==> config.mk <==
export PLATFORM = asap7
export DESIGN_NAME = muldiv_sequencer
export DESIGN_NICKNAME = d
export VERILOG_FILES = /design/src/rtl/muldiv_pkg.sv /design/src/rtl/muldiv_iter_core.sv /design/src/rtl/muldiv_sequencer.sv
export SDC_FILE = /design/constraint.sdc
export NUM_CORES = 1
export LEC_CHECK = 0
export BUFFER_PORTS_ARGS = -buffer_cell BUFx2_ASAP7_75t_R
export CAP_MARGIN = 0
export CORE_MARGIN = 2
export CORE_UTILIZATION = 65
export CORNER = BC
export CTS_BUF_LIST = BUFx8_ASAP7_75t_R BUFx16f_ASAP7_75t_R
export CTS_CLUSTER_SIZE = 14
export DETAILED_ROUTE_END_ITERATION = 6
export GPL_ROUTABILITY_DRIVEN = 0
export HOLD_SLACK_MARGIN = 6.0
export PLACE_DENSITY = 0.88
export SLEW_MARGIN = 20
export SYNTH_ARGS = -nofsm -noshare
export SYNTH_HDL_FRONTEND = slang
export SYNTH_SLANG_ARGS = --single-unit
==> constraint.sdc <==
# times in ps, capacitances in fF
create_clock -name clk -period 2050 [get_ports clk]
set_input_delay 512.5 -clock clk [delete_from_list [all_inputs] [get_ports clk]]
set_output_delay 512.5 -clock clk [all_outputs]
set_load 10 [all_outputs]
==> src/rtl/muldiv_pkg.sv <==
// Shared types for the iterative multiply/divide sequencer.
package muldiv_pkg;

  localparam int unsigned MULDIV_FUNCT_W = 3;

  // MulDivFunct codes presented by the execute stage
  typedef enum logic [MULDIV_FUNCT_W-1:0] {
    F_NONE  = 3'd0,
    F_MULT  = 3'd1,
    F_MULTU = 3'd2,
    F_DIV   = 3'd3,
    F_DIVU  = 3'd4,
    F_MFHI  = 3'd5,
    F_MFLO  = 3'd6,
    F_RSVD  = 3'd7
  } muldiv_funct_e;

  typedef enum logic [1:0] {
    IDLE = 2'd0,
    CALC = 2'd1,
    FIX  = 2'd2
  } muldiv_state_e;

  // Per-operation context captured at accept
  typedef struct packed {
    logic is_div;  // restoring divide rather than shift-add multiply
    logic neg_q;   // product / quotient must be negated in FIX
    logic neg_r;   // remainder must be negated in FIX
    logic dz;      // divisor was zero
  } muldiv_ctx_t;

endpackage

==> src/rtl/muldiv_iter_core.sv <==
// One combinational iteration: shift-add multiply step or restoring divide step.
// Multiply: {hi,lo} holds partial product over the unconsumed multiplier bits.
// Divide:   hi is the running remainder, lo shifts dividend out / quotient in.
module muldiv_iter_core
  import muldiv_pkg::*;
#(
  parameter int unsigned WIDTH = 32
) (
  input  logic [WIDTH-1:0] acc_hi,
  input  logic [WIDTH-1:0] acc_lo,
  input  logic [WIDTH-1:0] operand,
  input  logic             is_div,
  input  logic             iter_bit,
  output logic [WIDTH-1:0] next_hi,
  output logic [WIDTH-1:0] next_lo
);

  logic [WIDTH:0]   sum;
  logic [WIDTH:0]   rem_sh;
  logic [WIDTH-1:0] diff;
  logic             ge;

  // Single iteration step, selected by operation type
  always_comb begin
    sum    = {1'b0, acc_hi} + (iter_bit ? {1'b0, operand} : '0);
    rem_sh = {acc_hi, iter_bit};
    ge     = rem_sh >= {1'b0, operand};
    // Only used when ge, where the true difference fits in WIDTH bits
    diff   = rem_sh[WIDTH-1:0] - operand;
    if (is_div) begin
      next_hi = ge ? diff : rem_sh[WIDTH-1:0];
      next_lo = {acc_lo[WIDTH-2:0], ge};
    end else begin
      next_hi = sum[WIDTH:1];
      next_lo = {sum[0], acc_lo[WIDTH-1:1]};
    end
  end

endmodule

==> src/rtl/muldiv_sequencer.sv <==
// Iterative mul/div controller for the execute stage; owns HI/LO and raises
// the hazard stall. Optional macro MULDIV_EARLY_OUT_EN lets MULT/MULTU leave
// CALC once the remaining multiplier bits are all zero.
module muldiv_sequencer
  import muldiv_pkg::*;
#(
  parameter int unsigned WIDTH = 32,
  parameter int unsigned CNT_W = 6
) (
  input  logic                      clk,
  input  logic                      reset,
  input  logic                      op_valid_i,
  input  logic [MULDIV_FUNCT_W-1:0] funct_i,
  input  logic [WIDTH-1:0]          rs_value_i,
  input  logic [WIDTH-1:0]          rt_value_i,
  output logic                      stall_o,
  output logic [WIDTH-1:0]          result_o,
  output logic                      result_valid_o,
  output logic [WIDTH-1:0]          hi_o,
  output logic [WIDTH-1:0]          lo_o,
  output logic                      busy_o,
  output logic                      div_zero_o
);

  muldiv_state_e    state, state_d;
  logic [CNT_W-1:0] cnt, cnt_d;
  logic [WIDTH-1:0] acc_hi, acc_hi_d, acc_lo, acc_lo_d;
  logic [WIDTH-1:0] operand, operand_d;
  muldiv_ctx_t      ctx, ctx_d;
  logic [WIDTH-1:0] hi, hi_d, lo, lo_d;
  logic             div_zero, div_zero_d;

  muldiv_funct_e    funct;
  logic             is_arith, is_mf, is_signed, op_div, busy, accept;
  logic             rs_neg, rt_neg, early_done;
  logic [WIDTH-1:0] rs_mag, rt_mag, next_hi, next_lo, quot, rem;
  logic [2*WIDTH-1:0] prod;

  assign funct     = muldiv_funct_e'(funct_i);
  assign is_arith  = (funct == F_MULT) || (funct == F_MULTU) ||
                     (funct == F_DIV)  || (funct == F_DIVU);
  assign is_mf     = (funct == F_MFHI) || (funct == F_MFLO);
  assign is_signed = (funct == F_MULT) || (funct == F_DIV);
  assign op_div    = (funct == F_DIV)  || (funct == F_DIVU);
  assign busy      = (state != IDLE);
  assign accept    = op_valid_i && is_arith && !busy;

  assign rs_neg = is_signed && rs_value_i[WIDTH-1];
  assign rt_neg = is_signed && rt_value_i[WIDTH-1];
  assign rs_mag = rs_neg ? -rs_value_i : rs_value_i;
  assign rt_mag = rt_neg ? -rt_value_i : rt_value_i;

`ifdef MULDIV_EARLY_OUT_EN
  // Multiplier bits still to be consumed after this iteration are all zero
  assign early_done = !ctx.is_div &&
    (((acc_lo >> 1) & ({WIDTH{1'b1}} >> (cnt + CNT_W'(1)))) == '0);
`else
  assign early_done = 1'b0;
`endif

  muldiv_iter_core #(.WIDTH(WIDTH)) u_core (
    .acc_hi   (acc_hi),
    .acc_lo   (acc_lo),
    .operand  (operand),
    .is_div   (ctx.is_div),
    .iter_bit (ctx.is_div ? acc_lo[WIDTH-1] : acc_lo[0]),
    .next_hi  (next_hi),
    .next_lo  (next_lo)
  );

  // State and datapath registers
  always_ff @(posedge clk or posedge reset) begin
    if (reset) begin
      state    <= IDLE;
      cnt      <= '0;
      acc_hi   <= '0;
      acc_lo   <= '0;
      operand  <= '0;
      ctx      <= '0;
      hi       <= '0;
      lo       <= '0;
      div_zero <= 1'b0;
    end else begin
      state    <= state_d;
      cnt      <= cnt_d;
      acc_hi   <= acc_hi_d;
      acc_lo   <= acc_lo_d;
      operand  <= operand_d;
      ctx      <= ctx_d;
      hi       <= hi_d;
      lo       <= lo_d;
      div_zero <= div_zero_d;
    end
  end

  // Next-state, iteration and sign-fix logic
  always_comb begin
    state_d    = state;
    cnt_d      = cnt;
    acc_hi_d   = acc_hi;
    acc_lo_d   = acc_lo;
    operand_d  = operand;
    ctx_d      = ctx;
    hi_d       = hi;
    lo_d       = lo;
    div_zero_d = div_zero;

    // After an early exit, cnt iterations were done; realign by the skipped ones
    prod = {acc_hi, acc_lo};
`ifdef MULDIV_EARLY_OUT_EN
    prod = prod >> (CNT_W'(WIDTH) - cnt);
`endif
    if (ctx.neg_q) prod = -prod;
    quot = ctx.neg_q ? -acc_lo : acc_lo;
    rem  = ctx.neg_r ? -acc_hi : acc_hi;

    case (state)
      IDLE: begin
        if (accept) begin
          ctx_d.is_div = op_div;
          ctx_d.neg_q  = rs_neg ^ rt_neg;
          ctx_d.neg_r  = rs_neg;
          ctx_d.dz     = op_div && (rt_value_i == '0);
          acc_hi_d     = '0;
          acc_lo_d     = op_div ? rs_mag : rt_mag;
          operand_d    = op_div ? rt_mag : rs_mag;
          cnt_d        = '0;
          state_d      = CALC;
          if (op_div) div_zero_d = 1'b0;
        end
      end
      CALC: begin
        acc_hi_d = next_hi;
        acc_lo_d = next_lo;
        cnt_d    = cnt + CNT_W'(1);
        if ((cnt == CNT_W'(WIDTH - 1)) || early_done) state_d = FIX;
      end
      FIX: begin
        state_d = IDLE;
        if (ctx.is_div) begin
          hi_d       = rem;
          lo_d       = ctx.dz ? '1 : quot;
          div_zero_d = ctx.dz;
        end else begin
          hi_d = prod[2*WIDTH-1:WIDTH];
          lo_d = prod[WIDTH-1:0];
        end
      end
      default: state_d = IDLE;
    endcase
  end

  // Hazard stall and MFHI/MFLO read port
  assign stall_o        = op_valid_i && (is_arith || is_mf) && busy;
  assign result_valid_o = !reset && op_valid_i && is_mf && !busy;
  assign result_o       = result_valid_o ? ((funct == F_MFHI) ? hi : lo) : '0;

  assign hi_o       = hi;
  assign lo_o       = lo;
  assign busy_o     = busy;
  assign div_zero_o = div_zero;

endmodule
Word level (Yosys, flattened, before mapping) --
Cells that the tools add are included.
Storage, ports and cells: bits in registers 173, output and inout port bits 100
Operators by class: $add $sub $neg 8, $lt $le $gt $ge 1, equal/unequal tests 13, multiplexer cells 30, bitwise operators 1, reductions and logical operators 28
Operators by type and width (number):
- 32-bit 2-to-1 mux | 17
- 32-bit negator | 4
- 32-bit one-hot mux with 2 select lines | 2
- 64-bit 2-to-1 mux | 1
- 64-bit negator | 1
- 32-bit by 33-bit adder with 33-bit output | 1
- 33-bit by 32-bit greater-or-equal comparator with 1-bit output | 1
- 32-bit zero test | 1
- 32-bit subtractor | 1
- 6-bit one-hot mux with 2 select lines | 1
- 1-bit logical AND | 10
- 3-bit == test (second input constant) | 3
- 2-bit inequality test (second input constant) | 4
- 1-bit logical OR | 7
- 6-bit by 1-bit adder with 6-bit output (second input constant) | 1
- 3-bit by 2-bit == test with 1-bit output (second input constant) | 2
- 6-bit by 5-bit == test with 1-bit output (second input constant) | 1
- 6-bit 2-to-1 mux | 1
- 2-bit AND reduction | 3
- 2-bit nonzero test | 3
- 1-bit 2-to-1 mux | 4
- 2-bit 2-to-1 mux | 2
- 2-bit one-hot mux with 2 select lines | 1
- 4-bit AND reduction | 1
- other kinds (7) | 8

Depth between registers and ports, before layout --
Gate-level depths: netlist (run 1).
depth after elaboration 8, mapped depth 18, mapped depth without buffers 14

By module --
A second synthesis (run 1) with hierarchy kept.
Second synthesis, totals: cell total of the unflattened synthesis 2497, area, all modules 304.328 um2
Modules (own cells, without submodules):
- muldiv_sequencer | times used 1, cells an instance 1443, area an instance 191.158 um2, sequential area each 65.581 um2
- muldiv_iter_core | times used 1, cells an instance 1054, area an instance 113.170 um2, sequential area each 0.000 um2

Least setup slack after synthesis (run 1) --
OpenSTA, ideal clock, no wires.
path kind input port to output port, from input reset, to output result_o[22], arrival 1047.0 ps, setup slack 490.5 ps, stages 4, cell sequence INVx1 AND4x1 BUFx2 OA211x2
Between the ends: cells in the longest elaborated chain, start to end 5
RTL lines:
- from (decl) | RTL line muldiv_sequencer.sv:11 | input logic reset,
- 1-bit zero test | RTL line muldiv_sequencer.sv:155 | assign result_valid_o = !reset && op_valid_i && is_mf && !busy;
- 1-bit logical AND (3 in series) | RTL line muldiv_sequencer.sv:155
- named net result_valid_o | RTL line muldiv_sequencer.sv:18 | output logic result_valid_o,
- 32-bit 2-to-1 mux | RTL line muldiv_sequencer.sv:156 | assign result_o = result_valid_o ? ((funct == F_MFHI) ? hi : lo) : '0;
- to (decl) | RTL line muldiv_sequencer.sv:17 | output logic [WIDTH-1:0] result_o,
The timed path passes the listed nets, and every way through them passes these cells.

Worst setup path after layout (run 1) --
from input reset, to output result_o[28]
Between the ends: cells in the longest elaborated chain, start to end 5
RTL lines (RTL line):
- 1-bit zero test | muldiv_sequencer.sv:155
- 1-bit logical AND (3 in series) | muldiv_sequencer.sv:155
- 32-bit 2-to-1 mux | muldiv_sequencer.sv:156
No other way between the ends.

==> flow_summary_export.csv, run 1 <==
group,metric,value,unit
clocking,cts_tree,"done",
placed_design,dp_hpwl,5890,µm
grt,track_usage,14.5,%
timing,worst_pin_slew,231,ps
clocking,post-cts-setup-buffers,0,
final_layout,n_fill_cell,2079,
timing,holdWs,43.3,ps
clocking,htree_num_levels,4,
timing,finClkSkew,6.36,ps
grt,use_m3,29.0,%
floorplanning,core.rowCount,75,
floorplanning,core_area,417,µm²
flow_run,cap_violations,0,
clocking,clk_latency,63,ps
floorplanning,die_area,607,µm²
timing,setup_viol,0,
power,irDropWorstVdd,2.11,mV
setup_path,crit_arrival,745,ps
power,powerDensity,6280,nW/µm²
yosys,synthDistinctLibCells,48,
final_layout,syn2layout_area_growth,7.67,%
drt,drt-initial-drc-count,718,
timing,final.period_utilization,61.4,%
drt,wl_m4,1420,µm
yosys,synth_ff_type,"DFFASRHQNx1",
placed_design,dp_cells,2567,
clocking,cts.clk_slew.worst_paths,11,ps
clocking,root_buffer,"BUFx8",
floorplanning,dieHeight,24.6,µm
timing,grt_setup_unrepaired,"false",
clocking,cts_buffer_depth,2,
grt,grt_pass1_wl,11300,µm
final_layout,drive_gt1_share,41.8,%
setup_path,cp_common_cell,"BUFx2",
power,p_leak,0.186,µW
timing,maxSlewHeadroom,27.8,%
drt,m3WireLength,3710,µm
final_layout,nNetsFinal,2510,
drt,via_per_inst,8.98,
final_layout,utilization,71.5,%
setup_path,worst-path-max-fanout,57,
clocking,holdBufCountCts,0,
floorplanning,pin_count,170,
clocking,post_cts_resized,0,
setup_path,cp_cell_sequence,"BUFx2, INVx3, AND4x1, OA211x2, BUFx2",
setup_path,path_class,"in -> out",
yosys,yosys_warnings,1,
final_layout,num_antenna_cells,0,
yosys,netlist_area,277,µm²
timing,fin_tns_setup,0,ps
placed_design,numPortBuffers,169,
clocking,cts_sinks,173,
drt,route.detailed.drc,0,
setup_path,required,1538,ps
grt,grt_max_degree,92,
grt,busiest_layer,"M2",
timing,hold_viol_final,0,
setup_path,slowest_stage,"AND4x1",
yosys,ys_ff_latch,173,
floorplanning,die_w,24.6,µm
setup_path,critPathMaxStageDelay,64,ps
grt,use_m2,33.5,%
setup_path,endpoint_kind,"output port",
yosys,syn_avg_cell_area,0.123,µm²
grt,grt_use_m4,5.18,%
setup_path,cp-start-kind,"input port",
grt,overflow,0,
timing,fmax,0.795,GHz
timing,fin_crit,1258,ps
outcome,status,"complete, no violations",
drt,antenna_left,0,
hold_path,hp-class,"reg -> reg",
yosys,ys_seq_area_share,23.7,%
drt,wl_m2,2330,µm
setup_path,critPathTopFamily,"buffers and inverters",
final_layout,finalInstanceArea,298,µm²
timing,drv_slew,0,
drt,drtPass1Iterations,4,
yosys,synthCells,2241,
floorplanning,initial_core_util,66.4,%
setup_path,critPathBufInv,3,
final_layout,stdcell_count,2601,
drt,wirelength,7680,µm
yosys,ys_async_sr_fraction,100,%
grt,grt_pass1_vias,19801,
drt,wl_per_cell,2.95,µm
drt,via_count,23363,
clocking,cts_buffers,17,
placed_design,placed_area,289,µm²
## sequential cells by signal, summed over array words and instances, names as in the netlist
signal,cells
div_zero_o,1
operand,32
hi_o,32
cnt,6
ctx,4
acc_hi,32
acc_lo,32
lo_o,32
state,2
## placed cells by master (no fill, tap or decap), types with 35 or more instances in the layout
master | synthesis | layout
BUFx2 | 162 | 169
AND4x1 | 44 | 44
XOR2x2 | 35 | 35
AND2x2 | 192 | 192
OR3x1 | 80 | 79
TIEHIx1 | 1 | 173
AO32x1 | 35 | 35
OA211x2 | 137 | 137
INVx1 | 189 | 189
OR2x2 | 49 | 49
XNOR2x2 | 210 | 210
OA21x2 | 98 | 98
AND3x1 | 91 | 91
NOR2x1 | 48 | 48
AO21x1 | 234 | 233
NAND2x1 | 155 | 154
DFFASRHQNx1 | 173 | 173
MAJx2 | 41 | 41
## Yosys cell counts, types with 6 or more instances
library cell  instances  area [µm²]
OR4x1                17        1.74
AO21x1              234        20.5
OA211x2             137        16.0
AND3x1               91        7.96
NOR2x1               48        4.20
AND5x1               13        1.52
OR2x2                49        4.29
BUFx2               162        11.8
INVx1               189        8.27
NAND3x1               6       0.962
OR5x1                10        1.17
NAND2x1             155        13.6
AND4x1               44        4.49
AO22x1               13        1.71
XNOR2x2             210        33.7
OAI22x1               7        1.02
OA22x2                8        1.17
OA21x2               98        10.0
OAI21x1              33        3.85
AO32x1               35        4.08
AO222x2               8        1.40
XOR2x2               35        5.61
AOI211x1              8        1.40
MAJx2                41        5.38
AOI21x1              25        2.92
AO211x2               6        1.40
AO31x2                8        1.87
AOI22x1              34        4.96
AND2x2              192        16.8
AO221x1              33        4.81
OR3x1                80        7.00
BUFx3                10       0.875
DFFASRHQNx1         173        65.6
## through the flow
| stage | power, µW | worst slack (ps) |
|---|---|---|
| 2_1_floorplan | 1560 | 490 |
| 3_3_place_gp | 1680 | 806 |
| 3_5_place_dp | 1700 | 803 |
| 4_1_cts | 1840 | 803 |
| 5_1_grt | 1910 | 786 |
| 6_report | 1870 | 792 |
## cell type report
| class | count | area, µm² | area share, % |
|---|---|---|---|
| Clock buffer | 18 | 5.48 | 1.84 |
| Clock inverter | 14 | 2.92 | 0.979 |
| Inverter | 192 | 8.47 | 2.84 |
| Multi-Input combinational cell | 1699 | 189 | 63.6 |
| Sequential cell | 173 | 65.6 | 22.0 |
| Tap cell | 150 | 4.37 | 1.47 |
| Tie cell | 173 | 7.57 | 2.54 |
| Timing Repair Buffer | 182 | 14.0 | 4.69 |
## per-layer routing
| layer | share of wire [%] | up-vias |
|---|---|---|
| M4 | 18 | 215 |
| M6 | 0.17 | 0 |
| M3 | 48 | 2516 |
| M1 | - | 8102 |
| M5 | 2.7 | 13 |
| M2 | 30 | 12517 |
| M7 | 0 | - |
## worst paths after layout
kind                           endpoint  depth (start not counted)       start  slack (ps)
setup reg to reg             acc_hi[28]                         14  acc_lo[31]        1543
hold reg to reg                lo_o[31]                          1    lo_o[31]          43
setup / recovery           result_o[28]                          5       reset         792
min in group asynchronous       hi_o[5]                          2       reset         472
hold / removal                 lo_o[31]                          1    lo_o[31]          43
max in group asynchronous   operand[25]                          3       reset        1430
## power breakdown
group / total [µW] / leakage, µW / switching [µW] / internal (µW)
Combinational: 1380 / 0.160 / 650 / 727
Clock: 146 / 0.00671 / 64.1 / 82.3
Sequential: 348 / 0.0193 / 143 / 205
## cells by family after synthesis
group                      share of synthesized area, %
AOI/OAI and AO/OA                                  28.7
buffers and inverters                              7.82
adders and majority gates                          2.09
xor gates and xnor gates                           14.3
DFF                                                23.7
other                                            0.0158
and+or+nand+nor                                    23.4
Power figures use the tool's default switching activity.
==> run 2, diff against run 1 <==
- ABC_AREA: not set -> 1
- CORE_UTILIZATION: 65 -> 63
- PLACE_DENSITY: 0.88 -> 0.85
- clock period: 2050 -> 1312 ps (I/O delays scaled with it)
==> run 2 against run 1 <==
Count of clock-buffer cells in the layout fell by 1. Power rose by 63%. Worst setup slack got worse by 360 ps. Sequential power rose by 45%. Critical endpoint is now result_o[19]. Sequential cell count did not move. Combinational power rose by 68%. Final cell count rose by 25%.
==> flow_summary_export.csv, run 2 <==
group,metric,value,unit
drt,via_count,26296,
power,p_leak,0.201,µW
drt,wl_per_cell,2.70,µm
clocking,cts_buffers,17,
timing,final.period_utilization,67.3,%
timing,worst_pin_slew,255,ps
final_layout,num_antenna_cells,0,
timing,setup_viol,0,
drt,drtPass1Iterations,5,
timing,grt_setup_unrepaired,"false",
yosys,yosys-top-cells-count,"INVx1, NOR2x1, NAND2x1",
timing,fin_crit,883,ps
final_layout,drive_gt1_share,23.5,%
floorplanning,die_w,26.5,µm
yosys,yosys_warnings,1,
drt,wl_m4,1470,µm
drt,drt-initial-drc-count,593,
yosys,yosysTopAreaCellShare,20.5,%
grt,overflow,0,
setup_path,crit_arrival,555,ps
grt,grt_max_degree,88,
drt,m3WireLength,4190,µm
placed_design,dp_cells,3213,
grt,track_usage,14.6,%
setup_path,cp-start-kind,"input port",
final_layout,syn2layout_area_growth,7.36,%
clocking,cts_sinks,173,
floorplanning,die_area,703,µm²
final_layout,nNetsFinal,3142,
clocking,clk_latency,66,ps
yosys,syn_avg_cell_area,0.113,µm²
final_layout,stdcell_count,3246,
drt,wl_m2,2790,µm
setup_path,worst-path-max-fanout,64,
clocking,holdBufCountCts,0,
timing,drv_slew,0,
outcome,status,"complete, no violations",
yosys,synthCells,2830,
clocking,post_cts_resized,0,
power,powerDensity,8870,nW/µm²
timing,finClkSkew,10.5,ps
clocking,cts_buffer_depth,2,
yosys,synth.most_common_cell,"INVx1",
timing,hold_viol_final,0,
power,irDropWorstVdd,2.89,mV
yosys,ys_top_cells_by_area,"DFFASRHQNx1, NOR2x1, OAI21x1",
floorplanning,dieHeight,26.5,µm
drt,antenna_left,0,
setup_path,required,984,ps
clocking,cts_tree,"done",
yosys,ys_seq_area_share,20.5,%
drt,wirelength,8750,µm
yosys,synth_area_leader_cell,"DFFASRHQNx1",
setup_path,endpoint_kind,"output port",
yosys,netlist_area,319,µm²
floorplanning,initial_core_util,64.4,%
yosys,synth_ff_type,"DFFASRHQNx1",
clocking,cts.clk_slew.worst_paths,13,ps
flow_run,cap_violations,0,
placed_design,numPortBuffers,169,
timing,maxSlewHeadroom,20.2,%
yosys,ys_async_sr_fraction,100,%
timing,fin_tns_setup,0,ps
hold_path,hp-class,"reg -> reg",
clocking,root_buffer,"BUFx8",
placed_design,dp_hpwl,7290,µm
final_layout,final_common_cell,"INVx1",
final_layout,layout_common_cells,"INVx1, NOR2x1, NAND2x1",
yosys,ys_ff_latch,173,
yosys,synthDistinctLibCells,42,
grt,grt_pass1_vias,23312,
clocking,post-cts-setup-buffers,0,
grt,grt_pass1_wl,13000,µm
floorplanning,pin_count,170,
drt,via_per_inst,8.10,
floorplanning,core.rowCount,82,
setup_path,path_class,"in -> out",
floorplanning,core_area,496,µm²
timing,fmax,1.13,GHz
drt,route.detailed.drc,0,
clocking,htree_num_levels,4,
==> run 2: changes by cell type after synthesis, moves of 32 or more <==
cell,before,now
OR3x1,80,1
OAI21x1,33,238
NOR2x1,48,340
NAND3x1,6,41
BUFx2,162,121
OA211x2,137,3
AO21x1,234,278
AOI21x1,25,221
XNOR2x2,210,45
INVx1,189,388
MAJx2,41,3
AO32x1,35,3
XOR2x2,35,153
NAND2x1,155,316
==> run 2: per-layer routing <==
layer / share of wire (%) / vias up / GRT usage [%]
M2: 32 / 14097 / 33.1
M5: 3.3 / 14 / 3.40
M6: 0.057 / 4 / 0.0347
M4: 17 / 216 / 5.20
M7: 0.14 / - / 0.183
M1: - / 9493 / -
M3: 48 / 2472 / 29.2
==> run 2: logic make-up after synthesis <==
group	count (synthesis)	synth area share [%]
simple gates	1015	29.5
compound gates	904	30.9
buf+inv	534	8.83
xor+xnor	198	9.94
flops	173	20.5
fa+ha+maj	5	0.251
other cells	1	0.0137
==> run 2: path summary, 6_finish.rpt <==
| check | from | end | slack, ps | cells after the start |
|---|---|---|---|---|
| worst max-delay path | funct_i[1] | result_o[19] | 429 | 8 |
| min in group asynchronous | reset | hi_o[30] | 278 | 2 |
| worst min-delay path | cnt[5] | cnt[5] | 39 | 1 |
| worst max register to register | ctx[3] | acc_hi[17] | 817 | 14 |
| worst min register to register | cnt[5] | cnt[5] | 39 | 1 |
| max in group asynchronous | reset | hi_o[4] | 906 | 3 |
==> run 2: cell type report <==
class	instances	area, µm²
Tie cell	173	7.57
Clock buffer	17	5.31
Inverter	398	17.7
Timing Repair Buffer	185	14.3
Fill cell	2511	153
Tap cell	164	4.78
Clock inverter	14	1.95
Sequential cell	173	65.6
Multi-Input combinational cell	2122	226
==> run 2: per-stage QoR <==
step           utilization, %  hold WS, ps  setup slack, ps  power [µW]  area, µm²
5_1_grt                  69.1         39.9              425        3110        343
3_5_place_dp             67.6         38.3              438        2780        335
4_1_cts                  69.0         38.5              438        3000        342
3_3_place_gp             67.5         36.8              442        2740        335
2_1_floorplan               -         36.0              134        2510        327
6_report                 69.1         38.5              429        3040        343
==> run 2: power breakdown <==
part | switching (µW) | internal, µW
Combinational | 1340 | 974
Clock | 96.5 | 124
Sequential | 190 | 314
==> run 2: worst max-delay path: stages <==
cell and delay, ps:
BUFx2 15, INVx1 8, AND3x2 20, BUFx3 32, NOR2x1 21, AO21x1 20
AND2x2 16, BUFx2 26
==> run 3, diff against run 2 <==
- CORE_UTILIZATION: 63 -> 57
- PLACE_DENSITY: 0.85 -> 0.82
- clock period: 1312 -> 810 ps (I/O delays scaled with it)
==> run 3 against run 2 <==
First-iteration DRC count rose by 5.7%. Clock skew rose by 7.1 ps. Clock power rose by 68%. Via count rose by 0.55%. Core utilization fell by 7.0 points. Sequential power rose by 63%. Count of clock-buffer cells in the layout rose by 1. Critical path type unchanged. Largest power group unchanged.
==> flow_summary_export.csv, run 3 (synthesized netlist as in run 2, its figures left out) <==
group,metric,value,unit
final_layout,num_antenna_cells,0,
final_layout,layout_common_cells,"INVx1, NOR2x1, NAND2x1",
placed_design,numPortBuffers,169,
timing,setup_viol,0,
clocking,cts_tree,"done",
setup_path,slowest_stage,"AND4x1",
clocking,clk_latency,69,ps
drt,via_count,26441,
outcome,status,"complete, no violations",
clocking,cts_sinks,173,
setup_path,r2r_end,"acc_hi[23]",
setup_path,critPathMaxStageDelay,84,ps
final_layout,final_common_cell,"INVx1",
clocking,htree_num_levels,4,
final_layout,syn2layout_area_growth,7.74,%
setup_path,endpoint_kind,"output port",
floorplanning,die_area,766,µm²
final_layout,nNetsFinal,3144,
timing,finClkSkew,17.6,ps
final_layout,stdcell_count,3259,
grt,grt_max_degree,112,
floorplanning,initial_core_util,57.6,%
flow_run,cap_violations,0,
grt,overflow,0,
clocking,post_cts_resized,0,
setup_path,cp_cell_sequence,"BUFx2, INVx3, AND4x1, AND2x2, BUFx2",
placed_design,dp_hpwl,7330,µm
setup_path,path_class,"in -> out",
clocking,root_buffer,"BUFx8",
timing,worst_pin_slew,237,ps
setup_path,r2r_start,"ctx[3]",
drt,wirelength,8890,µm
clocking,cts_buffers,17,
drt,drtPass1Iterations,4,
timing,final.period_utilization,76.7,%
setup_path,cp-endpoint,"result_o[28]",
drt,antenna_left,0,
power,powerDensity,14400,nW/µm²
drt,via_per_inst,8.11,
floorplanning,core.rowCount,87,
setup_path,cp_common_cell,"BUFx2",
clocking,holdBufCountCts,0,
floorplanning,pin_count,170,
timing,fmax,1.61,GHz
floorplanning,core_area,554,µm²
setup_path,crit_arrival,419,ps
drt,route.detailed.drc,0,
final_layout,drive_gt1_share,23.5,%
placed_design,dp_cells,3223,
floorplanning,dieHeight,27.7,µm
timing,hold_viol_final,0,
hold_path,hp-class,"reg -> reg",
timing,drv_slew,0,
setup_path,r2r_cells,17,
power,p_leak,0.202,µW
timing,fin_crit,621,ps
grt,grt_pass1_vias,23015,
drt,drt-initial-drc-count,627,
timing,fin_tns_setup,0,ps
setup_path,critPathLaunch,"reset",
final_layout,utilization,62.1,%
setup_path,regToRegSetupSlack,279,ps
floorplanning,die_w,27.7,µm
clocking,post-cts-setup-buffers,0,
power,irDropWorstVdd,4.82,mV
drt,wl_per_cell,2.73,µm
setup_path,worst-path-max-fanout,33,
grt,track_usage,13.7,%
timing,grt_setup_unrepaired,"false",
setup_path,required,608,ps
setup_path,cp-start-kind,"input port",
clocking,cts.clk_slew.worst_paths,13,ps
timing,maxSlewHeadroom,25.8,%
clocking,cts_buffer_depth,2,
grt,grt_pass1_wl,13100,µm
==> run 3: where the power goes <==
part / switching, µW / leakage, µW / internal, µW / total (µW)
Clock: 161 / 0.00673 / 211 / 372
Sequential: 313 / 0.0191 / 508 / 821
Combinational: 2190 / 0.176 / 1570 / 3760
==> run 3: stage by stage <==
step | setup slack (ps) | cell area [µm²] | power (µW) | hold WS (ps)
3_3_place_gp | 201 | 335 | 4460 | 36.7
5_1_grt | 182 | 344 | 5080 | 40.3
4_1_cts | 197 | 343 | 4880 | 38.4
6_report | 189 | 344 | 4950 | 39.1
3_5_place_dp | 197 | 335 | 4500 | 38.0
2_1_floorplan | 87.4 | 327 | 4060 | 36.0
==> run 3: area by class of cell <==
type                            instances  area (µm²)
Multi-Input combinational cell       2122         226
Tap cell                              174        5.07
Clock buffer                           18        5.48
Fill cell                            2822         210
Sequential cell                       173        65.6
Timing Repair Buffer                  187        14.6
Clock inverter                         14        2.46
Tie cell                              173        7.57
Inverter                              398        17.7
==> run 3: per-layer routing <==
layer	wire length, µm	GRT usage [%]	vias up
M7	0	0	-
M6	7	0	0
M5	251	2.77	10
M4	1470	5.26	198
M3	4200	26.8	2512
M2	2960	31.8	14223
M1	-	-	9498
==> run 3: worst min-delay path by stage <==
stage          cells past startpoint  endpoint   start  slack [ps]
2_1_floorplan                      1    cnt[5]  cnt[5]          36
3_3_place_gp                       1    cnt[5]  cnt[5]          37
3_5_place_dp                       1    cnt[5]  cnt[5]          38
4_1_cts                            1    cnt[5]  cnt[5]          38
5_1_grt                            1    cnt[5]  cnt[5]          40
6_report                           1    cnt[5]  cnt[5]          39
==> run 3: worst max-delay path, delay by kind of cell <==
kind                   cells  cell delay [ps]
and+or+nand+nor            2              116
buffers and inverters      3               59
